[config.mk]
export PLATFORM = ihp-sg13g2
export DESIGN_NAME = phase_freq_est
export DESIGN_NICKNAME = d
export VERILOG_FILES = /design/src/rtl/pr3_pkg.sv /design/src/rtl/phase_freq_est.sv
export SDC_FILE = /design/constraint.sdc
export NUM_CORES = 1
export LEC_CHECK = 0
export BUFFER_PORTS_ARGS = -buffer_cell sg13g2_buf_2
export CORE_MARGIN = 24
export CORE_UTILIZATION = 35
export DETAILED_ROUTE_END_ITERATION = 8
export SETUP_SLACK_MARGIN = 0.3
export SLEW_MARGIN = 5
export SYNTH_ARGS = -nofsm -noshare
export SYNTH_HDL_FRONTEND = slang
export SYNTH_SLANG_ARGS = --single-unit
export TNS_END_PERCENT = 20
[constraint.sdc]
create_clock -name clk -period 9.7 [get_ports clk]
set_input_delay 1.94 -clock clk [delete_from_list [all_inputs] [get_ports clk]]
set_output_delay 1.94 -clock clk [all_outputs]
set_load 0.05 [all_outputs]
[src/rtl/pr3_pkg.sv]
// Shared definitions for the phase/frequency estimation slice.
//   pfe_state_t : unwrapper state (EMPTY = no phase history, RUN = prev valid)
//   Q15_ONE     : +/-pi in the Q1.15 angle format (pi rad units)
package pr3_pkg;

  typedef enum logic {
    EMPTY = 1'b0,
    RUN   = 1'b1
  } pfe_state_t;

  localparam logic [15:0] Q15_ONE = 16'h8000;

endpackage : pr3_pkg

[src/rtl/phase_freq_est.sv]
// Phase unwrapper and block-averaged frequency estimator.
// Consumes the wrapped Q1.15 angle stream from the atan2 stage, unwraps it
// into a wide accumulator and emits the mean phase step once per
// 2^AVG_LOG2 phase differences.
//
// Ports:
//   clk                 clock
//   reset               synchronous, active-high reset
//   sync                restart request: drop history, back to EMPTY
//   sink[15:0]          wrapped phase, Q1.15, pi rad
//   sink_valid          sink qualifier
//   source_phase        unwrapped phase, Q(TURN_WIDTH+1).15, pi rad
//   source_phase_valid  one-cycle pulse per accepted sample
//   source_freq[15:0]   mean phase step, Q1.15, pi rad/sample
//   source_freq_valid   one-cycle pulse per completed averaging block
module phase_freq_est
  import pr3_pkg::*;
#(
  parameter int TURN_WIDTH = 16,
  parameter int AVG_LOG2   = 4
) (
  input  logic                     clk,
  input  logic                     reset,
  input  logic                     sync,
  input  logic [15:0]              sink,
  input  logic                     sink_valid,
  output logic [TURN_WIDTH+15:0]   source_phase,
  output logic                     source_phase_valid,
  output logic [15:0]              source_freq,
  output logic                     source_freq_valid
);

  localparam int PHASE_W = TURN_WIDTH + 16;
  localparam int SUM_W   = 16 + AVG_LOG2;
  localparam logic [AVG_LOG2-1:0] CNT_LAST = {AVG_LOG2{1'b1}};
  localparam logic [AVG_LOG2-1:0] CNT_ONE  = AVG_LOG2'(1);

  pfe_state_t           state_r;
  pfe_state_t           state_next_s;
  logic [15:0]          prev_r;
  logic [PHASE_W-1:0]   acc_r;
  logic [SUM_W-1:0]     sum_r;
  logic [AVG_LOG2-1:0]  cnt_r;

  logic [15:0]          d_s;
  logic [PHASE_W-1:0]   d_ext_s;
  logic [PHASE_W-1:0]   sink_ext_s;
  logic [PHASE_W-1:0]   acc_next_s;
  logic [SUM_W-1:0]     sum_next_s;
  logic [15:0]          avg_s;
  logic                 seed_s;
  logic                 step_s;
  logic                 last_s;

  // Phase step, extensions, running sum and sample classification.
  always_comb begin
    // Modulo-2^16 difference: the shortest signed step, +/-pi lands on 0x8000.
    d_s        = sink - prev_r;
    d_ext_s    = {{TURN_WIDTH{d_s[15]}}, d_s};
    sink_ext_s = {{TURN_WIDTH{sink[15]}}, sink};
    acc_next_s = acc_r + d_ext_s;
    sum_next_s = sum_r + {{AVG_LOG2{d_s[15]}}, d_s};
    // Arithmetic shift right by AVG_LOG2 then keep 16 bits is exactly this
    // slice; dropping the low bits gives floor rounding.
    avg_s      = sum_next_s[SUM_W-1:AVG_LOG2];
    // A sync coincident with a sample turns that sample into a new seed.
    seed_s     = sink_valid & ((state_r == EMPTY) | sync);
    step_s     = sink_valid & (state_r == RUN) & ~sync;
    last_s     = (cnt_r == CNT_LAST);
  end

  // Next-state logic: any accepted sample leaves us in RUN, bare sync empties.
  always_comb begin
    state_next_s = state_r;
    case (state_r)
      EMPTY: begin
        if (sink_valid) begin
          state_next_s = RUN;
        end else begin
          state_next_s = EMPTY;
        end
      end
      RUN: begin
        if (sink_valid) begin
          state_next_s = RUN;
        end else if (sync) begin
          state_next_s = EMPTY;
        end else begin
          state_next_s = RUN;
        end
      end
      default: state_next_s = EMPTY;
    endcase
  end

  // State register.
  always_ff @(posedge clk) begin
    if (reset) begin
      state_r <= EMPTY;
    end else begin
      state_r <= state_next_s;
    end
  end

  // Datapath registers and registered outputs.
  always_ff @(posedge clk) begin
    if (reset) begin
      prev_r             <= 16'h0000;
      acc_r              <= '0;
      sum_r              <= '0;
      cnt_r              <= '0;
      source_phase       <= '0;
      source_phase_valid <= 1'b0;
      source_freq        <= 16'h0000;
      source_freq_valid  <= 1'b0;
    end else begin
      source_phase_valid <= 1'b0;
      source_freq_valid  <= 1'b0;
      if (seed_s) begin
        prev_r             <= sink;
        acc_r              <= sink_ext_s;
        sum_r              <= '0;
        cnt_r              <= '0;
        source_phase       <= sink_ext_s;
        source_phase_valid <= 1'b1;
      end else if (step_s) begin
        prev_r             <= sink;
        acc_r              <= acc_next_s;
        source_phase       <= acc_next_s;
        source_phase_valid <= 1'b1;
        if (last_s) begin
          source_freq       <= avg_s;
          source_freq_valid <= 1'b1;
          sum_r             <= '0;
          cnt_r             <= '0;
        end else begin
          sum_r <= sum_next_s;
          cnt_r <= cnt_r + CNT_ONE;
        end
      end else if (sync) begin
        // Abort the partial block; data outputs keep their last values.
        sum_r <= '0;
        cnt_r <= '0;
      end
    end
  end

endmodule : phase_freq_est

# == Word-level counts from Yosys, hierarchy flattened ==
# Index checks and enable logic that the tools add are counted.
# Widths: inputs -> output; s select.
# op_classes
muxes,17
n_bitwise,8
n_reduce_logical,5
eq_ne,1
addsub,4
# op_table
cell,n
$mux 32,2
$mux 20,3
$add 32x32->32,1
$mux 16,2
$add 20x20->20,1
$sub 16x16->16,1
$mux 4,3
$mux 1,6
$add 4x1->4 const B,1
$eq 4x4->1 const B,1
$not 1->1,4
$reduce_bool 2->1,2
$and 1x1->1,3
$reduce_and 3->1,1
$reduce_or 3->1,1
$pmux 1 s2,1
$reduce_or 2->1,1
$or 1x1->1,1
# word_totals
wordCells,43
output_inout_bits,50
in_bits,20
reg_bits,91

# == Longest topological paths before layout ==
# depth
ltp_word,5
ltp_mapped,21
ltp_nobuf,15

# == Worst setup path before layout ==
# Ideal clock, no wire load.
# synth_path
path_type,input to register
start,in sink[1]
end,reg source_freq[11]
t_arrival_ns,4.333
path_slack_ns,5.232
path_buffers,4
required_time_ns,9.565
cell_stages,19
setup_ns,0.135
cell_sequence,buf_16 -> nand2b_2 -> a221oi_1 -> buf_8 -> nor4_2 -> nor4_2 -> a221oi_1 -> nand4_1 -> a221oi_1 -> a221oi_1 -> and4_1 -> buf_4 -> a221oi_1 -> or3_1 -> buf_8 -> a21oi_2 -> nor2_2 -> mux2_1 -> nor4_2
# synth_via
elab_chain_len,2
# synth_rtl
item,line,rtl
from (decl),phase_freq_est.sv:25,"input logic [15:0] sink,"
$sub 16x16->16,phase_freq_est.sv:58,d_s = sink - prev_r;
$add 20x20->20,phase_freq_est.sv:62,"sum_next_s = sum_r + {{AVG_LOG2{d_s[15]}}, d_s};"
to (signal assigned),phase_freq_est.sv:132,source_freq <= avg_s;
to (decl),phase_freq_est.sv:29,"output logic [15:0] source_freq,"
# No other way between the ends.
# A chain may end at the register's enable or synchronous reset.

# == Final worst setup path ==
# layout_path
start,in sink[0]
end,reg source_freq[11]
# The elaborated chain is that of the path after synthesis.

==> run summary <==
I/O Buffers: 69
Peak supply drop: 0.00470 V
RSZ-0062 raised after global routing: no
Pins over their fanout limit: 1
FILL cells: 2789
Growth of design area from synthesis to finish: 10.0%
Count of final hold-check violations: 0
Cts bufs inserted: 17
Number of sinks handled by clock tree synthesis: 91
Final worst path period share: 50.5%
Leak Pwr: 1.66 uW
Yosys top cell area share: 29.3%
Combined global-route utilization of all metal layers: 7.04%
Total power per unit cell area: 67.2 nW/um^2
Category of the critical setup timing path: in -> reg
Total number of vias: 8567
Launch point of the worst reg-to-reg path: prev_r[0]
Number of global-route vias before repair: 8361
Avg Cell Area, Syn: 12.6 sq um
Number of tap instances: 0
Avg Vias per Cell: 6.43
Drt wl/cell: 26.2 um
Clock skew: 0.00463 ns
Final Wtd Congestion: 0.493
Yosys Warn Count: 1
Count of boundary I/O pins: 70
Post-route setup TNS: 0 ns
Initial core utilization: 35.8%
Final critical delay including setup and external delays: 4.90 ns
Post-cts sizing count: 0
Worst setup startpoint: sink[0]
Post-synth top area cell: sg13g2_dfrbpq_1
CTS H-Tree Depth: 4
Wire length of the first global-routing pass: 55100 um
Die height: 257 um
Clk pin slew, worst setup/hold paths: 0.03 ns
Worst reg2reg endpoint: source_freq[11]
Logic depth of the worst register-to-register path: 16
Largest net degree at the start of global routing: 17
Max-cap violations: 0
Iteration-0 DRC Markers: 644
Post-synth top cells: sg13g2_nand2_1, sg13g2_nor2_1, sg13g2_buf_1
Inserted Diodes: 0
Top fanout value on the critical path: 8
Post-detailed-route count of antenna-violating nets: 0
DRC violations left: 0
Register-to-register path setup slack: 6.26 ns
Capturing instance or port of the critical path: source_freq[11]
Arrival @ worst endpoint: 5.07 ns
Req. time, crit path: 9.86 ns
Number of setup buffers added after CTS: 0
Dominant register cell in the synthesized netlist: sg13g2_dfrbpq_1
Area of the mapped netlist: 15200 sq um
Standard-cell rows: 54
#FFs+latches synth: 91
Worst setup timing slack at the placement stage: 4.54 ns
Root buffer selected by CTS: sg13g2_buf_8
Top post-synthesis cells by area: sg13g2_dfrbpq_1, sg13g2_a21oi_1, sg13g2_nand2_1, sg13g2_nor2_1, sg13g2_o21ai_1
Placeable core region: 42500 sq um
Max-slew headroom at the worst pin: 81.2%
Pins over their slew limit: 0
Critical Path End Type: register
Final layout net count: 1349
Initial antenna violation count: 0
Setup WS post-layout: 4.80 ns
Clock tree from TritonCTS: done
Final setup fails: 0
Detailed-router iteration count before antenna repair: 5
Syn Inst Count: 1203
Buffers from clock root to sink, at most: 2
Count of different cell masters after synthesis: 39
Later-pin clock latency in the skew report: 0.30 ns
Remaining Overflow, GRT: 0
HPWL reported at the end of detailed placement: 27600 um
Post-detailed-routing wire length: 34900 um
Timing-limited maximum frequency: 0.204 GHz
Slew at the pin closest to its max-slew limit: 0.471 ns
Failing checks: max-fanout violations
Die Footprint: 65800 sq um
Run status: finished with violations
Path category of the worst min-delay check: reg -> reg
Critical Path Start Type: input port
Hold-fix buffer count after cts: 0
Sequential area share after synthesis: 29.3%
Die width: 257 um
Fraction of layout cells with a size suffix above 1: 8.33%
-- per-stage QoR --
| step | power, uW | cells | cell area [sq um] | hold WS (ns) | utilization [%] |
|---|---|---|---|---|---|
| 2_1_floorplan | 705 | 1293 | 15900 | 0.294 | - |
| 3_3_place_gp | 748 | 1310 | 16000 | 0.284 | 37.6 |
| 3_5_place_dp | 751 | 1310 | 16000 | 0.289 | 37.6 |
| 4_1_cts | 1130 | 1332 | 16700 | 0.304 | 39.4 |
| 5_1_grt | 1170 | 1332 | 16700 | 0.320 | 39.4 |
| 6_report | 1130 | 1332 | 16700 | 0.298 | 39.4 |
-- layer usage --
layer	up-vias	wire [um]	global-route usage, %
Metal3	242	15400	11.0
Metal5	-	9	0
Metal1	4417	-	-
Metal4	2	1530	0.245
Metal2	3906	18000	17.6
-- cell usage in the layout, fill, tap and decap left out, types with 2 or more instances in the layout --
master / instances
sg13g2_and4_1: 7
sg13g2_mux2_1: 21
sg13g2_nor3_1: 42
sg13g2_nand3b_1: 7
sg13g2_nor2_1: 122
sg13g2_nor2_2: 3
sg13g2_nor2b_1: 27
sg13g2_or4_1: 8
sg13g2_a21oi_1: 102
sg13g2_buf_16: 16
sg13g2_nand2_1: 122
sg13g2_or3_1: 13
sg13g2_buf_1: 69
sg13g2_buf_2: 69
sg13g2_dfrbpq_1: 91
sg13g2_nand2b_2: 3
sg13g2_nand2b_1: 41
sg13g2_xor2_1: 17
sg13g2_a21oi_2: 5
sg13g2_tiehi: 91
sg13g2_and2_1: 30
sg13g2_or2_1: 18
sg13g2_a221oi_1: 30
sg13g2_and3_1: 13
sg13g2_o21ai_1: 91
sg13g2_nor4_1: 24
sg13g2_nor3_2: 2
sg13g2_a22oi_1: 43
sg13g2_a21o_1: 33
sg13g2_nand4_1: 20
sg13g2_nor4_2: 9
sg13g2_inv_1: 48
sg13g2_xnor2_1: 42
sg13g2_nand3_1: 49
-- layout make-up --
cell class / instances / area (sq um) / share of cell area (%)
clock inverters: 5 / 27.2 / 0.163
flip-flops and latches: 91 / 4460 / 26.6
tie cells: 91 / 660 / 3.94
inverters: 43 / 234 / 1.40
multi-input cells: 947 / 9490 / 56.7
repair buffers: 138 / 1130 / 6.73
clock buffers: 17 / 749 / 4.48
-- logic make-up (layout without fill, tap and decap cells) --
kind of cell | count (synthesis) | count (layout) | synth area share [%]
buffers and inverters | 164 | 203 | 8.30
multiplexers | 21 | 21 | 2.50
AND/OR/NAND/NOR | 563 | 563 | 33.6
AO/OA/AOI/OAI | 304 | 304 | 20.7
flip-flops | 91 | 91 | 29.3
other | 1 | 91 | 0.0477
XOR/XNOR | 59 | 59 | 5.63
-- worst min path at each step --
| stage | cells past startpoint | slack [ns] | to | startpoint |
|---|---|---|---|---|
| 2_1_floorplan | 2 | 0.29 | prev_r[15] | prev_r[15] |
| 3_5_place_dp | 2 | 0.29 | source_freq[1] | source_freq[1] |
| 4_1_cts | 2 | 0.30 | source_freq[1] | source_freq[1] |
| 5_1_grt | 2 | 0.32 | source_freq[1] | source_freq[1] |
| 3_3_place_gp | 2 | 0.28 | source_freq[1] | source_freq[1] |
| 6_report | 2 | 0.30 | source_freq[1] | source_freq[1] |
-- registers in the layout, summed over array words and instances, names as in the netlist --
signal / count
acc_r: 32
cnt_r: 4
prev_r: 16
source_freq: 16
source_freq_valid: 1
source_phase_valid: 1
state_r: 1
sum_r: 20
-- worst max-delay path: stages --
cell,delay (ns)
sg13g2_buf_2,0.07
sg13g2_nand2b_2,0.14
sg13g2_a221oi_1,0.39
sg13g2_buf_1,0.22
sg13g2_o21ai_1,0.14
sg13g2_nand2_2,0.08
sg13g2_a22oi_1,0.09
sg13g2_xnor2_1,0.34
sg13g2_a221oi_1,0.18
sg13g2_a221oi_1,0.18
sg13g2_and4_1,0.27
sg13g2_a221oi_1,0.14
sg13g2_or3_1,0.23
sg13g2_a21oi_2,0.21
sg13g2_nor2_2,0.14
sg13g2_mux2_1,0.17
sg13g2_nor4_2,0.14
-- where the power goes --
part,internal [uW],switching (uW),total (uW)
Sequential,525,13.0,538
Combinational,74.0,137,212
Clock,249,126,376
Total,847,277,1130
No activity file was read; power rests on OpenSTA's default activity.
